<file path="config.mk">
export PLATFORM = ihp-sg13g2
export DESIGN_NAME = calc_engine
export DESIGN_NICKNAME = d
export VERILOG_FILES = /design/src/rtl/calc_pkg.sv /design/src/rtl/calc_muldiv.sv /design/src/rtl/calc_engine.sv
export SDC_FILE = /design/constraint.sdc
export NUM_CORES = 1
export LEC_CHECK = 0
export ABC_CLOCK_PERIOD_IN_PS = 1300
export BUFFER_PORTS_ARGS = -buffer_cell sg13g2_buf_2
export CAP_MARGIN = 20
export CORE_AREA = 24 24 149 152
export DETAILED_ROUTE_END_ITERATION = 6
export DIE_AREA = 0 0 173 176
export PLACE_DENSITY_LB_ADDON = 0.1
export SETUP_SLACK_MARGIN = 0.3
export SLEW_MARGIN = 20
export SYNTH_ARGS = -nofsm -noshare
export SYNTH_HDL_FRONTEND = slang
export SYNTH_SLANG_ARGS = --single-unit
</file>
<file path="constraint.sdc">
create_clock -name CLK -period 1.3 [get_ports CLK]
set_input_delay 0.13 -clock CLK [delete_from_list [all_inputs] [get_ports CLK]]
set_output_delay 0.13 -clock CLK [all_outputs]
set_load 0.02 [all_outputs]
</file>
<file path="src/rtl/calc_pkg.sv">
// Shared encodings for the calculator engine: modes, per-mode op codes and FSM states.
package calc_pkg;

    localparam logic [1:0] MODE_ARITH = 2'd0;
    localparam logic [1:0] MODE_LOGIC = 2'd1;
    localparam logic [1:0] MODE_CMP   = 2'd2;
    localparam logic [1:0] MODE_RSVD  = 2'd3;

    localparam logic [1:0] OP_ADD = 2'd0;
    localparam logic [1:0] OP_SUB = 2'd1;
    localparam logic [1:0] OP_MUL = 2'd2;
    localparam logic [1:0] OP_DIV = 2'd3;

    localparam logic [1:0] OP_AND = 2'd0;
    localparam logic [1:0] OP_OR  = 2'd1;
    localparam logic [1:0] OP_XOR = 2'd2;
    localparam logic [1:0] OP_NOT = 2'd3;

    localparam logic [1:0] OP_EQ  = 2'd0;
    localparam logic [1:0] OP_GT  = 2'd1;
    localparam logic [1:0] OP_LT  = 2'd2;
    localparam logic [1:0] OP_MAX = 2'd3;

    typedef enum logic [1:0] {
        IDLE   = 2'd0,
        RUN    = 2'd1,
        FINISH = 2'd2
    } state_e;

    function automatic logic is_iterative(input logic [1:0] mode, input logic [1:0] op);
        return (mode == MODE_ARITH) && ((op == OP_MUL) || (op == OP_DIV));
    endfunction

endpackage

</file>
<file path="src/rtl/calc_muldiv.sv">
// Iterative shift-add multiplier and restoring divider sharing one W-cycle counter.
module calc_muldiv
    import calc_pkg::*;
#(
    parameter int W = 4
) (
    input  logic           clk_i,
    input  logic           rst_ni,
    input  logic           start_i,
    input  logic           div_i,
    input  logic [W-1:0]   a_i,
    input  logic [W-1:0]   b_i,
    output logic           done_o,
    output logic [2*W-1:0] result_o
);

    localparam int CW = $clog2(W + 1);

    // hi holds the running partial product (mul) or partial remainder (div);
    // lo holds the multiplier being consumed (mul) or the quotient being built (div).
    logic [W:0]    hi_q, hi_d;
    logic [W-1:0]  lo_q, lo_d;
    logic [W-1:0]  opnd_q, opnd_d;
    logic [CW-1:0] cnt_q, cnt_d;
    logic          div_q, div_d;
    logic          busy_q, busy_d;

    logic [W:0] sum_s;
    logic [W:0] shift_s;
    logic [W:0] trial_s;

    // Next-state: load on start, then one multiply or divide step per cycle.
    always_comb begin
        hi_d    = hi_q;
        lo_d    = lo_q;
        opnd_d  = opnd_q;
        cnt_d   = cnt_q;
        div_d   = div_q;
        busy_d  = busy_q;
        sum_s   = hi_q + (lo_q[0] ? {1'b0, opnd_q} : {(W+1){1'b0}});
        shift_s = {hi_q[W-1:0], lo_q[W-1]};
        trial_s = shift_s - {1'b0, opnd_q};
        if (start_i) begin
            hi_d   = {(W+1){1'b0}};
            lo_d   = div_i ? a_i : b_i;
            opnd_d = div_i ? b_i : a_i;
            cnt_d  = CW'(W);
            div_d  = div_i;
            busy_d = 1'b1;
        end else if (busy_q) begin
            if (div_q) begin
                if (!trial_s[W]) begin
                    hi_d = trial_s;
                    lo_d = {lo_q[W-2:0], 1'b1};
                end else begin
                    hi_d = shift_s;
                    lo_d = {lo_q[W-2:0], 1'b0};
                end
            end else begin
                hi_d = {1'b0, sum_s[W:1]};
                lo_d = {sum_s[0], lo_q[W-1:1]};
            end
            cnt_d  = cnt_q - CW'(1);
            busy_d = (cnt_q != CW'(1));
        end else begin
            busy_d = 1'b0;
        end
    end

    // Datapath and counter registers.
    always_ff @(posedge clk_i) begin
        if (!rst_ni) begin
            hi_q   <= {(W+1){1'b0}};
            lo_q   <= {W{1'b0}};
            opnd_q <= {W{1'b0}};
            cnt_q  <= {CW{1'b0}};
            div_q  <= 1'b0;
            busy_q <= 1'b0;
        end else begin
            hi_q   <= hi_d;
            lo_q   <= lo_d;
            opnd_q <= opnd_d;
            cnt_q  <= cnt_d;
            div_q  <= div_d;
            busy_q <= busy_d;
        end
    end

    assign done_o   = busy_q && (cnt_q == CW'(1));
    assign result_o = {hi_q[W-1:0], lo_q};

endmodule

</file>
<file path="src/rtl/calc_engine.sv">
// W-bit arithmetic/logical/compare engine with push-button mode select and a
// START/BUSY/DONE handshake; results and flags hold until the next completion.
module calc_engine
    import calc_pkg::*;
#(
    parameter int W = 4
) (
    input  logic           CLK,
    input  logic           RST_N,
    input  logic [1:0]     KEY_N,
    input  logic           START,
    input  logic [W-1:0]   A,
    input  logic [W-1:0]   B,
    input  logic [1:0]     OP,
    output logic [1:0]     MODE,
    output logic [2*W-1:0] RESULT,
    output logic           OVF,
    output logic           DIV0,
    output logic           BUSY,
    output logic           DONE
);

    logic [1:0] key_s1_q, key_s2_q, key_s3_q;
    logic [1:0] press_s;
    logic [1:0] mode_q, mode_d;

    state_e         state_q, state_d;
    logic [W-1:0]   a_q, b_q;
    logic [1:0]     op_q, cmode_q;
    logic [2*W-1:0] result_q;
    logic           ovf_q, div0_q, done_q, busy_q;

    logic           cap_s, load_s, md_start_s, md_done_s;
    logic [2*W-1:0] md_result_s;
    logic [2*W-1:0] res_s;
    logic           ovf_s, div0_s;
    logic [W:0]     sum_s;
    logic [W-1:0]   diff_s;

    // Falling edge of a synchronized key; both keys together cancel out.
    assign press_s = key_s3_q & ~key_s2_q;

    // Mode step from key presses.
    always_comb begin
        mode_d = mode_q;
        case (press_s)
            2'b01:   mode_d = mode_q + 2'd1;
            2'b10:   mode_d = mode_q - 2'd1;
            default: mode_d = mode_q;
        endcase
    end

    // Key synchronizer, edge register and mode register.
    always_ff @(posedge CLK) begin
        if (!RST_N) begin
            key_s1_q <= 2'b11;
            key_s2_q <= 2'b11;
            key_s3_q <= 2'b11;
            mode_q   <= MODE_ARITH;
        end else begin
            key_s1_q <= KEY_N;
            key_s2_q <= key_s1_q;
            key_s3_q <= key_s2_q;
            mode_q   <= mode_d;
        end
    end

    // Control FSM; a divide by zero skips iteration and finishes directly.
    always_comb begin
        state_d    = state_q;
        cap_s      = 1'b0;
        load_s     = 1'b0;
        md_start_s = 1'b0;
        case (state_q)
            IDLE: begin
                if (START) begin
                    cap_s = 1'b1;
                    if (is_iterative(mode_q, OP) && !((OP == OP_DIV) && (B == {W{1'b0}}))) begin
                        md_start_s = 1'b1;
                        state_d    = RUN;
                    end else begin
                        state_d = FINISH;
                    end
                end else begin
                    state_d = IDLE;
                end
            end
            RUN: begin
                if (md_done_s) begin
                    state_d = FINISH;
                end else begin
                    state_d = RUN;
                end
            end
            FINISH: begin
                load_s  = 1'b1;
                state_d = IDLE;
            end
            default: state_d = IDLE;
        endcase
    end

    // Result and flags from the captured operands.
    always_comb begin
        res_s  = {(2*W){1'b0}};
        ovf_s  = 1'b0;
        div0_s = 1'b0;
        sum_s  = {1'b0, a_q} + {1'b0, b_q};
        diff_s = a_q - b_q;
        case (cmode_q)
            MODE_ARITH: begin
                case (op_q)
                    OP_ADD: begin
                        res_s = {{(W-1){1'b0}}, sum_s};
                        ovf_s = sum_s[W];
                    end
                    OP_SUB: begin
                        res_s = {{W{diff_s[W-1]}}, diff_s};
                        ovf_s = (a_q < b_q);
                    end
                    OP_MUL: res_s = md_result_s;
                    OP_DIV: begin
                        if (b_q == {W{1'b0}}) begin
                            res_s  = {(2*W){1'b1}};
                            div0_s = 1'b1;
                        end else begin
                            res_s = md_result_s;
                        end
                    end
                    default: res_s = {(2*W){1'b0}};
                endcase
            end
            MODE_LOGIC: begin
                case (op_q)
                    OP_AND:  res_s = {{W{1'b0}}, a_q & b_q};
                    OP_OR:   res_s = {{W{1'b0}}, a_q | b_q};
                    OP_XOR:  res_s = {{W{1'b0}}, a_q ^ b_q};
                    OP_NOT:  res_s = {{W{1'b0}}, ~a_q};
                    default: res_s = {(2*W){1'b0}};
                endcase
            end
            MODE_CMP: begin
                case (op_q)
                    OP_EQ:   res_s = {{(2*W-1){1'b0}}, (a_q == b_q)};
                    OP_GT:   res_s = {{(2*W-1){1'b0}}, (a_q > b_q)};
                    OP_LT:   res_s = {{(2*W-1){1'b0}}, (a_q < b_q)};
                    OP_MAX:  res_s = {{W{1'b0}}, (a_q > b_q) ? a_q : b_q};
                    default: res_s = {(2*W){1'b0}};
                endcase
            end
            default: res_s = {(2*W){1'b0}};
        endcase
    end

    // State, operand capture and held output registers.
    always_ff @(posedge CLK) begin
        if (!RST_N) begin
            state_q  <= IDLE;
            a_q      <= {W{1'b0}};
            b_q      <= {W{1'b0}};
            op_q     <= 2'd0;
            cmode_q  <= MODE_ARITH;
            result_q <= {(2*W){1'b0}};
            ovf_q    <= 1'b0;
            div0_q   <= 1'b0;
            done_q   <= 1'b0;
            busy_q   <= 1'b0;
        end else begin
            state_q <= state_d;
            busy_q  <= (state_d != IDLE);
            done_q  <= load_s;
            if (cap_s) begin
                a_q     <= A;
                b_q     <= B;
                op_q    <= OP;
                cmode_q <= mode_q;
            end
            if (load_s) begin
                result_q <= res_s;
                ovf_q    <= ovf_s;
                div0_q   <= div0_s;
            end
        end
    end

    calc_muldiv #(.W(W)) u_muldiv (
        .clk_i    (CLK),
        .rst_ni   (RST_N),
        .start_i  (md_start_s),
        .div_i    (OP == OP_DIV),
        .a_i      (A),
        .b_i      (B),
        .done_o   (md_done_s),
        .result_o (md_result_s)
    );

    assign MODE   = mode_q;
    assign RESULT = result_q;
    assign OVF    = ovf_q;
    assign DIV0   = div0_q;
    assign BUSY   = busy_q;
    assign DONE   = done_q;

endmodule

</file>
==> metrics.md, run 1 <==
| Metric | Value |
|---|---|
| Routed wire per std cell | around 23 um |
| Final ANT Viol Nets | 0 |
| Fillcell total | between 900 and 1000 |
| WP depth | 8 |
| Initial Util | roughly 44% |
| Simple logic cell fraction of the synthesized area | a little over a quarter |
| Worst-skew pair later-pin latency | about 0.25 ns |
| Grt total ovfl | 0 |
| Vias per cell | around 5.8 |
| CP required | between 1 and 1.5 ns |
| FF+latch count, synth | 52 |
| IO Count | 29 |
| R2R depth | 8 |
| Hold path depth | 2 |
| Clock Pin Slew Worst Setup and Hold Paths | around 0.050 ns |
| Placeable Area | approximately 16000 um^2 |
| Count of pins over their slew limit | 0 |
| CTS tree | done |
| Final min period | roughly 1.2 ns |
| Total power draw | between 3000 and 4000 uW |
| Worst setup SP type | flip-flop |
| Total GRT Usage | ~6.2% |
| Compound-Gate Fraction of Synth Area | roughly 17% |
| Critical path class | flip-flop to flip-flop |
| Detailed-route via count | roughly 3600 |
| Ordered list of cells on the worst path | nand2b_1, a221oi_1, buf_4, or3_1, nand3_1, buf_1, o21ai_1, nand2_1 |
| Post-DP HPWL | ~11000 um |
| TritonRoute pass-1 iters | 4 |
| Synthesized area | just under 7000 um^2 |
| # rows | 33 |
| Clk root buf | buf_4 |
| WL final | 14600 um |
| First-pass GRT wire length | between 20000 and 25000 um |
| Clock Sinks | 52 |
| Initial antenna violation count | 0 |
| Port Buffer Count | 28 |
| Leak pwr | just under 0.5 uW |
| Sequential area share after synthesis | 37.3% |
| Die width | 173 um |
| Design Area, Final | 8490 um^2 |
| Synthesized instance count | roughly 490 |
| YS warnings | 1 |
| Distinct cell type count after synthesis | 34 |
| Pins over their fanout limit | 0 |
| Tapcells | 0 |
| Bufs and invs on worst path | 2 |
| Worst min path class | input port to flip-flop |
| Synthesis-to-finish area growth | 24.4% |
| # Max-Cap Violations | 0 |
| Die span in y | 176 um |
| Peak supply drop | around 7.3 mV |
| Slew @ Worst Pin | around 0.25 ns |
| Crit path DAT | 1.32 ns |
| Max FO, Critical Path | 5 |
| Core Util, Final | around 55% |
| Hold buffer count at cts | 0 |
| Top delay family on crit path | simple AND/OR/NAND/NOR gates |
| Max stage delay on crit path | 0.20 ns |
| Die ar. | approximately 30000 um^2 |
| Status | finished clean |
| Final GP Congestion | 0.506 |
| CTS Buffer Depth | 2 |
| Layout cell share with drive strength beyond 1 | 22.0% |
| Max Clk Rate | 0.833 GHz |
| Initial DRC Count | approximately 260 |
| Post-DP Area | roughly 7500 um^2 |
| CP Capture Type | flip-flop |
| Largest net degree at the start of global routing | 9 |
| Xor/xnor share of the synthesized area | just under 5% |
| CP max-delay cell | dfrbpq_2 |
| Max_slew headroom | approximately nine tenths |
| Tcrit/Tclk final | slightly above 90% |
| Mean Syn Cell Area | 14.1 um^2 |
| Worst reg-to-reg setup slack | 0.10 ns |
| Power per standard cell area | between 400 and 500 nW/um^2 |
| H-tree depth | 3 |
| DRC Markers | 0 |
| CTS Buf Count | 9 |
| Final setup vio count | 0 |
| RSZ-0062 raised after global routing | yes |
| Antenna Cells | 0 |
| Clock Skew | roughly 0.014 ns |
| Most common flop cell mapped by yosys | dfrbpq_1 |
| Largest family of logic cells by synthesized area | simple AND/OR/NAND/NOR gates |
| Vias in the first global route | approximately 3700 |
| Fin. Hold Viols | 0 |
| Post-synthesis mux area share | between 5 and 6% |
| Final #Nets | roughly 650 |
## per-layer routing
layer   track usage (%)  wire length [um]  up-vias
Metal1                -                 -     1931
Metal2             14.6              7220     1631
Metal3             10.8              7000       80
Metal4                0               378        0
Metal5                0                 0        -
## cell families (layout without fill, tap and decap cells)
kind of cell / Yosys count / count (layout)
and+or+nand+nor: 209 / 209
AOI/OAI and AO/OA: 112 / 112
buffers and inverters: 68 / 165
DFF: 52 / 52
xor gates and xnor gates: 23 / 23
muxes: 20 / 20
other: 1 / 52
## cells in the mapped netlist, types with 2 or more instances
cell	number	share of area, %
nor2_1	57	6.1
dfrbpq_1	52	37
o21ai_1	50	6.6
nand2_1	38	4.0
a21oi_1	26	3.5
inv_1	22	1.8
buf_1	20	2.1
mux2_1	20	5.3
nand2b_1	19	2.5
nand3_1	18	2.4
and2_1	17	2.3
nor3_1	17	2.3
xnor2_1	16	3.4
nor2b_1	14	1.9
a221oi_1	13	2.8
a22oi_1	12	1.9
buf_2	12	1.6
a21o_1	11	2.0
buf_4	9	1.9
or2_1	7	0.93
xor2_1	7	1.5
nand3b_1	5	0.93
nor4_1	4	0.64
buf_8	3	1.0
or3_1	3	0.56
and3_1	2	0.37
and4_1	2	0.43
nand2b_2	2	0.43
nand4_1	2	0.32
## registers in the layout (all words and copies together) (netlist names), 3 cells and up
signal and cells:
u_muldiv.lo_q 4, u_muldiv.hi_q 5, u_muldiv.cnt_q 3, a_q 4, RESULT 8, b_q 4, u_muldiv.opnd_q 4
## layout by cell type (no fill, tap or decap), types with 19 or more instances in the layout
cell type / instances
o21ai_1: 50
a21oi_1: 19
tiehi: 52
nand2_1: 34
inv_1: 24
dfrbpq_1: 38
mux2_1: 20
nor2_1: 39
buf_2: 44
buf_1: 62
## what timing repair did
item / CTS / global route
resized for setup: 34 / 72
pin swaps: 13 / 21
setup buffers: 20 / 13
gates cloned: 0 / 0
endpoints found under the setup margin: 40 / 38
## final cells by class
cell class / instances / area [um^2] / share of cell area (%)
multi-input cells: 364 / 3860 / 45.4
flip-flops and latches: 52 / 2570 / 30.3
repair buffers: 129 / 1390 / 16.4
tie cells: 52 / 377 / 4.44
inverters: 23 / 138 / 1.62
clock buffers: 9 / 131 / 1.54
clock inverters: 4 / 21.8 / 0.256
## per-stage QoR
| stage | TNS (ns) | worst slack, ns | cells | hold WS [ns] |
|---|---|---|---|---|
| after floorplan | 0 | 0.144 | 536 | 0.227 |
| after global placement | 0 | 0.0526 | 587 | 0.257 |
| after detailed placement | 0 | 0.0384 | 587 | 0.260 |
| after CTS | 0 | 0.133 | 620 | 0.0361 |
| after global routing | -0.0558 | -0.0222 | 633 | 0.0299 |
| final | 0 | 0.100 | 633 | 0.0517 |
## report_power, final
part           switching [uW]  internal (uW)  total (uW)
clock                     380            266         646
sequential               64.5           2270        2340
combinational             456            438         895
total                     901           2980        3880
## final timing paths
check                                    to        start
worst max-delay path              RESULT[5]       b_q[1]
worst min-delay path            key_s1_q[1]     KEY_N[1]
worst max register to register    RESULT[5]       b_q[1]
worst min register to register  key_s2_q[0]  key_s1_q[0]
Note: power is estimated with default switching activity, not from simulation.
==> inputs of run 2 (changes only) <==
--- a/config.mk
+++ b/config.mk
@@ -8,9 +8,9 @@
 export ABC_CLOCK_PERIOD_IN_PS = 1300
 export BUFFER_PORTS_ARGS = -buffer_cell sg13g2_buf_2
 export CAP_MARGIN = 20
-export CORE_AREA = 24 24 149 152
+export CORE_AREA = 24 24 132 135
 export DETAILED_ROUTE_END_ITERATION = 6
-export DIE_AREA = 0 0 173 176
+export DIE_AREA = 0 0 156 159
 export PLACE_DENSITY_LB_ADDON = 0.1
 export SETUP_SLACK_MARGIN = 0.3
 export SLEW_MARGIN = 20
==> constraint.sdc (replaced) <==
create_clock -name CLK -period 1.3 [get_ports CLK]
set_input_delay 0.39 -clock CLK [delete_from_list [all_inputs] [get_ports CLK]]
set_output_delay 0.39 -clock CLK [all_outputs]
set_load 0.02 [all_outputs]
==> run 2 against run 1 <==
- sequential share of layout area fell by 0.82 points
- first-iteration DRC count is 23% higher
- register-to-register slack worse by 0.03 ns
- die area is 19% lower
- fmax is 2.3% lower
- utilization up 22 points
- non-clock buffer count grew 7
- combinational power rose by 4.2%
- critical path depth decreased by 1
- clock-buffer cell count up 3
- total power rose by 1.6%
- flip-flop and latch count stayed put
- largest power group unchanged
==> metrics.md, run 2 (synthesized netlist as in run 1, its figures left out) <==
| Metric | Value |
|---|---|
| Most used cell, CP | a221oi_1 |
| IO Count | 29 (unchanged) |
| Clk root buf | buf_4 (unchanged) |
| CTS Buffer Depth | 2 (unchanged) |
| Clock Skew | 0.00753 ns (was 0.0135 ns) |
| DRC Markers | 0 (unchanged) |
| Count of pins over their slew limit | 0 (unchanged) |
| CTS Buf Count | 9 (unchanged) |
| Sequential power share | 59.6% (was 60.3%) |
| Grt total ovfl | 0 (unchanged) |
| Largest net degree at the start of global routing | 9 (unchanged) |
| Total GRT Usage | 8.01% (was 6.24%) |
| Crit path DAT | 1.32 ns (about the same) |
| Leak pwr | 0.226 uW (was 0.482 uW) |
| Antenna Cells | 0 (unchanged) |
| Worst min path class | flip-flop to flip-flop (was input port to flip-flop) |
| Pins over their fanout limit | 0 (unchanged) |
| Sw frac | 23.0% (was 23.2%) |
| Vias per cell | 5.94 (was 5.75) |
| Fin. Hold Viols | 0 (unchanged) |
| First-pass GRT wire length | 23200 um (was 22500 um) |
| Most frequent cells in the layout | buf_1, tiehi, o21ai_1, buf_2, nor2_1 (unchanged) |
| Layout cell share with drive strength beyond 1 | 23.8% (was 22.0%) |
| Die ar. | 24800 um^2 (was 30400 um^2) |
| RSZ-0062 raised after global routing | yes (unchanged) |
| Switch Pwr | 905 uW (was 901 uW) |
| Synthesis-to-finish area growth | 28.1% (was 24.4%) |
| Slew @ Worst Pin | 0.225 ns (was 0.250 ns) |
| Post-DP HPWL | 10700 um (was 11000 um) |
| Power per standard cell area | 451 nW/um^2 (was 457 nW/um^2) |
| Int Pwr | 3040 uW (was 2980 uW) |
| Hold path depth | 1 (was 2) |
| Max stage delay on crit path | 0.22 ns (was 0.20 ns) |
| Logic pwr share | 23.7% (was 23.1%) |
| TritonRoute pass-1 iters | 6 (was 4) |
| WL final | 14900 um (was 14600 um) |
| Max Clk Rate | 0.814 GHz (was 0.833 GHz) |
| Initial Util | 59.7% (was 43.9%) |
| Core Util, Final | 76.5% (was 54.5%) |
| # Max-Cap Violations | 0 (unchanged) |
| CTS tree | done (unchanged) |
| Design Area, Final | 8750 um^2 (was 8490 um^2) |
| # rows | 28 (was 33) |
| Top delay family on crit path | compound AO/OA/AOI/OAI gates (was simple AND/OR/NAND/NOR gates) |
| Routed length on Metal2 | 7250 um (was 7220 um) |
| Worst-skew pair later-pin latency | 0.24 ns (was 0.25 ns) |
| CP max-delay cell | dfrbpq_2 (unchanged) |
| Tapcells | 0 (unchanged) |
| Worst setup SP type | flip-flop (unchanged) |
| Peak supply drop | 6.25 mV (was 7.27 mV) |
| CP Capture Type | flip-flop (unchanged) |
| Clock Sinks | 52 (unchanged) |
| Hold buffer count at cts | 0 (unchanged) |
| Final min period | 1.23 ns (was 1.20 ns) |
| Critical path class | flip-flop to flip-flop (unchanged) |
| Max FO, Critical Path | 5 (unchanged) |
| Detailed-route via count | 3818 (was 3642) |
| WP depth | 7 (was 8) |
| Placeable Area | 11400 um^2 (was 15600 um^2) |
| Tcrit/Tclk final | 94.5% (was 92.3%) |
| Clk network pwr share | 16.7% (was 16.6%) |
| Vias in the first global route | 3805 (was 3661) |
| Final GP Congestion | 0.521 (was 0.506) |
| R2R depth | 7 (was 8) |
| Metal3 WL | 6770 um (was 7000 um) |
| Max_slew headroom | 91.0% (was 90.0%) |
| Clock Pin Slew Worst Setup and Hold Paths | 0.06 ns (was 0.05 ns) |
| Initial DRC Count | 316 (was 256) |
| Max reg flops | 8 (unchanged) |
| Final #Nets | 653 (was 646) |
| Port Buffer Count | 28 (unchanged) |
| Die span in y | 159 um (was 176 um) |
| Commonest non-fill, non-tap cell in the layout | buf_1 (unchanged) |
| Final ANT Viol Nets | 0 (unchanged) |
| H-tree depth | 3 (unchanged) |
| Initial antenna violation count | 0 (unchanged) |
| Die width | 156 um (was 173 um) |
| Metal4 Wirelength | 792 um (was 378 um) |
| CP required | 1.39 ns (was 1.42 ns) |
| Post-DP Area | 7590 um^2 (was 7500 um^2) |
| Routed wire per std cell | 23.1 um (about the same) |
| Status | finished clean (unchanged) |
| Final setup vio count | 0 (unchanged) |
| Bufs and invs on worst path | 1 (was 2) |
| Ordered list of cells on the worst path | nand2b_2, a221oi_1, buf_2, o21ai_1, and2_2, xnor2_1, a221oi_1 (was nand2b_1, a221oi_1, buf_4, or3_1, nand3_1, buf_1, o21ai_1, nand2_1) |
## run 2: final timing paths
kind | slack, ns | from | to
worst max-delay path | 0.07 | u_muldiv.hi_q[0] | u_muldiv.lo_q[0]
worst min-delay path | 0.28 | key_s1_q[0] | key_s2_q[0]
worst max register to register | 0.07 | u_muldiv.hi_q[0] | u_muldiv.lo_q[0]
worst min register to register | 0.28 | key_s1_q[0] | key_s2_q[0]
## run 2: per-stage QoR
step                      total power [uW]  hold WS (ns)  std cells  TNS, ns  setup slack [ns]
after floorplan                       2920         0.253        536        0             0.106
after global placement                3050         0.261        590   -0.133           -0.0687
after detailed placement              3060         0.264        590   -0.224           -0.0520
after CTS                             3830         0.281        630        0             0.129
after global routing                  4130         0.273        643  -0.0144           -0.0144
final                                 3940         0.278        643        0            0.0713
## run 2: area by class of cell
type / instances / area (um^2)
Tie cell: 52 / 377
Fill cell: 514 / 2690
Clock inverter: 4 / 21.8
Multi-Input combinational cell: 364 / 3870
Timing Repair Buffer: 136 / 1600
Clock buffer: 12 / 152
Sequential cell: 52 / 2580
Inverter: 23 / 140
## run 2: power groups by stage
stage	clock [uW]	combinational [uW]	sequential, uW
after floorplan	0	576	2340
after global placement	0	680	2370
after detailed placement	0	691	2370
after CTS	689	797	2340
after global routing	756	1010	2350
final	659	933	2350
## run 2: routing by layer
| metal | global-route usage (%) | up-vias | part of all wire (%) |
|---|---|---|---|
| Metal1 | - | 1941 | - |
| Metal3 | 13.4 | 155 | 46 |
| Metal4 | 0.180 | 6 | 5.3 |
| Metal2 | 19.0 | 1716 | 49 |
| Metal5 | 0 | - | 0.24 |
## run 2: repair_timing
action | 4_1_cts | 5_1_grt
gates resized for setup | 65 | 46
pin swaps | 25 | 20
setup buffers | 24 | 13
setup endpoints to repair | 33 | 38
==> inputs of run 3 (changes only) <==
--- a/config.mk
+++ b/config.mk
@@ -11,6 +11,7 @@
 export CORE_AREA = 24 24 132 135
 export DETAILED_ROUTE_END_ITERATION = 6
 export DIE_AREA = 0 0 156 159
+export GPL_TIMING_DRIVEN = 0
 export PLACE_DENSITY_LB_ADDON = 0.1
 export SETUP_SLACK_MARGIN = 0.3
 export SLEW_MARGIN = 20
==> run 3 against run 2 <==
- the run now ends with negative setup slack unresolved
- die area stayed put
- wire length is 42% higher
- sequential share of layout area is 3.5 points lower
- design area is 13% higher
- sequential power hardly changed
- clock skew is 0.0038 ns higher
- first-iteration DRC count is 64% higher
- register-to-register slack worse by 0.20 ns
- setup slack worse by 0.20 ns
- largest power group unchanged
- via count is 20% higher
==> metrics.md, run 3 (synthesized netlist as in run 1, its figures left out) <==
| Metric | Value |
|---|---|
| Status | finished, violations left (was finished clean) |
| Failing checks | negative setup slack |
| Port Buffer Count | 28 (unchanged) |
| Initial Util | 59.7% (unchanged) |
| Fin. Hold Viols | 0 (unchanged) |
| Vias per cell | 6.83 (was 5.94) |
| Worst min path class | flip-flop to flip-flop (unchanged) |
| Worst-skew pair later-pin latency | 0.25 ns (was 0.24 ns) |
| Placeable Area | 11400 um^2 (unchanged) |
| Initial DRC Count | 519 (was 316) |
| Bufs and invs on worst path | 4 (was 1) |
| Max FO, Critical Path | 5 (unchanged) |
| Tcrit/Tclk final | 110% (was 94.5%) |
| Clock Skew | 0.0114 ns (was 0.00753 ns) |
| Final #Nets | 680 (was 653) |
| CP Capture Type | flip-flop (unchanged) |
| Routed wire per std cell | 31.5 um (was 23.1 um) |
| # Max-Cap Violations | 0 (unchanged) |
| Worst reg-to-reg setup slack | -0.13 ns (was 0.07 ns) |
| Clock Sinks | 52 (unchanged) |
| CTS Buffer Depth | 2 (unchanged) |
| DRC Markers | 0 (unchanged) |
| Slew @ Worst Pin | 0.275 ns (was 0.225 ns) |
| Max reg flops | 8 (unchanged) |
| Initial antenna violation count | 0 (unchanged) |
| IO Count | 29 (unchanged) |
| Detailed-route via count | 4578 (was 3818) |
| TritonRoute pass-1 iters | 5 (was 6) |
| Clk root buf | buf_4 (unchanged) |
| Count of pins over their slew limit | 0 (unchanged) |
| Power per standard cell area | 439 nW/um^2 (was 451 nW/um^2) |
| Die span in y | 159 um (unchanged) |
| Setup crit start | u_muldiv.hi_q[0] (unchanged) |
| Vias in the first global route | 4044 (was 3805) |
| Max_slew headroom | 89.0% (was 91.0%) |
| RR Startpoint | u_muldiv.hi_q[0] (unchanged) |
| H-tree depth | 3 (unchanged) |
| Die ar. | 24800 um^2 (unchanged) |
| Design Area, Final | 9910 um^2 (was 8750 um^2) |
| Leak pwr | 0.209 uW (was 0.226 uW) |
| Largest net degree at the start of global routing | 9 (unchanged) |
| Final ANT Viol Nets | 0 (unchanged) |
| Peak supply drop | 5.61 mV (was 6.25 mV) |
| DR top layer | Metal5 (unchanged) |
| Max stage delay on crit path | 0.23 ns (was 0.22 ns) |
| Post-DP Area | 7840 um^2 (was 7590 um^2) |
| CTS Buf Count | 9 (unchanged) |
| Max Clk Rate | 0.698 GHz (was 0.814 GHz) |
| CTS tree | done (unchanged) |
| Layout cell share with drive strength beyond 1 | 30.0% (was 23.8%) |
| Die width | 156 um (unchanged) |
| Pins over their fanout limit | 0 (unchanged) |
| Tapcells | 0 (unchanged) |
| Synthesis-to-finish area growth | 45.1% (was 28.1%) |
| CP max-delay cell | a221oi_1 (was dfrbpq_2) |
| Total GRT Usage | 9.60% (was 8.01%) |
| End of the worst register-to-register path | u_muldiv.hi_q[1] (was u_muldiv.lo_q[0]) |
| Most frequent cells in the layout | tiehi, o21ai_1, buf_1, buf_2, buf_8 (was buf_1, tiehi, o21ai_1, buf_2, nor2_1) |
| Critical path class | flip-flop to flip-flop (unchanged) |
| R2R depth | 10 (was 7) |
| RSZ-0062 raised after global routing | yes (unchanged) |
| Routed length on Metal2 | 9420 um (was 7250 um) |
| Grt total ovfl | 0 (unchanged) |
| Most used cell, CP | o21ai_1 (was a221oi_1) |
| Antenna Cells | 0 (unchanged) |
| Final setup vio count | 8 (was 0) |
| WP depth | 10 (was 7) |
| Metal4 Wirelength | 2850 um (was 792 um) |
| # rows | 28 (unchanged) |
| WL final | 21100 um (was 14900 um) |
| Ordered list of cells on the worst path | buf_8, buf_16, nand2b_2, a221oi_1, o21ai_1, and2_1, buf_8, buf_1, o21ai_1, o21ai_1 (was nand2b_2, a221oi_1, buf_2, o21ai_1, and2_2, xnor2_1, a221oi_1) |
| Metal3 WL | 8730 um (was 6770 um) |
| Worst setup SP type | flip-flop (unchanged) |
| CP required | 1.43 ns (was 1.39 ns) |
| Crit path DAT | 1.56 ns (was 1.32 ns) |
| First-pass GRT wire length | 27200 um (was 23200 um) |
| Top delay family on crit path | compound AO/OA/AOI/OAI gates (unchanged) |
| Commonest non-fill, non-tap cell in the layout | tiehi (was buf_1) |
| Final worst-path setup slack | -0.133 ns (was 0.0713 ns) |
| Final min period | 1.43 ns (was 1.23 ns) |
| Worst Setup EP | u_muldiv.hi_q[1] (was u_muldiv.lo_q[0]) |
| Final GP Congestion | 0.518 (was 0.521) |
| Post-DP HPWL | 11400 um (was 10700 um) |
| Final setup TNS | -0.582 ns (was 0 ns) |
| Clock Pin Slew Worst Setup and Hold Paths | 0.06 ns (about the same) |
-- run 3: changes by cell type in the layout (fill, tap and decap cells not counted), sizes merged --
cell / change
buf: +27
-- run 3: routing by layer --
| layer | vias up | global-route usage, % |
|---|---|---|
| Metal5 | - | 0 |
| Metal4 | 14 | 0.754 |
| Metal3 | 431 | 14.7 |
| Metal2 | 2129 | 23.9 |
| Metal1 | 2004 | - |
-- run 3: final cells by class --
class,instances,area [um^2]
clock buffers,12,152
tie cells,52,377
plain buffers,45,789
multi-input cells,364,3920
clock inverters,4,21.8
fillers,333,1520
inverters,23,142
flip-flops and latches,52,2570
repair buffers,118,1930
-- run 3: metrics by stage --
stage	hold slack, ns	cells	setup WS [ns]	power, uW	util [%]
final	0.281	670	-0.133	4350	86.7
after global routing	0.267	670	-0.165	4490	86.7
after CTS	0.279	653	-0.106	4100	81.9
after detailed placement	0.264	597	-0.403	3130	68.6
after global placement	0.258	564	-0.135	3070	66.5
after floorplan	0.253	536	0.106	2920	-
-- run 3: worst min path at each step --
| stage | start | to | cells past startpoint |
|---|---|---|---|
| global route | KEY_N[1] | key_s1_q[1] | 2 |
| floorplan | key_s1_q[0] | key_s2_q[0] | 1 |
| CTS | key_s1_q[1] | key_s2_q[1] | 1 |
| finish | key_s1_q[1] | key_s2_q[1] | 1 |
| global placement | key_s1_q[1] | key_s2_q[1] | 1 |
| detailed placement | key_s1_q[1] | key_s2_q[1] | 1 |
-- run 3: power by group --
group | internal (uW) | switching [uW]
logic | 692 | 634
clock network | 292 | 409
registers | 2270 | 54.4
total | 3260 | 1100
-- run 3: timing repair --
action | CTS | global route
endpoints found under the setup margin | 51 | 48
resized for setup | 167 | 53
setup buffers | 40 | 17
pin swaps | 52 | 38
hold buffers | 0 | 0
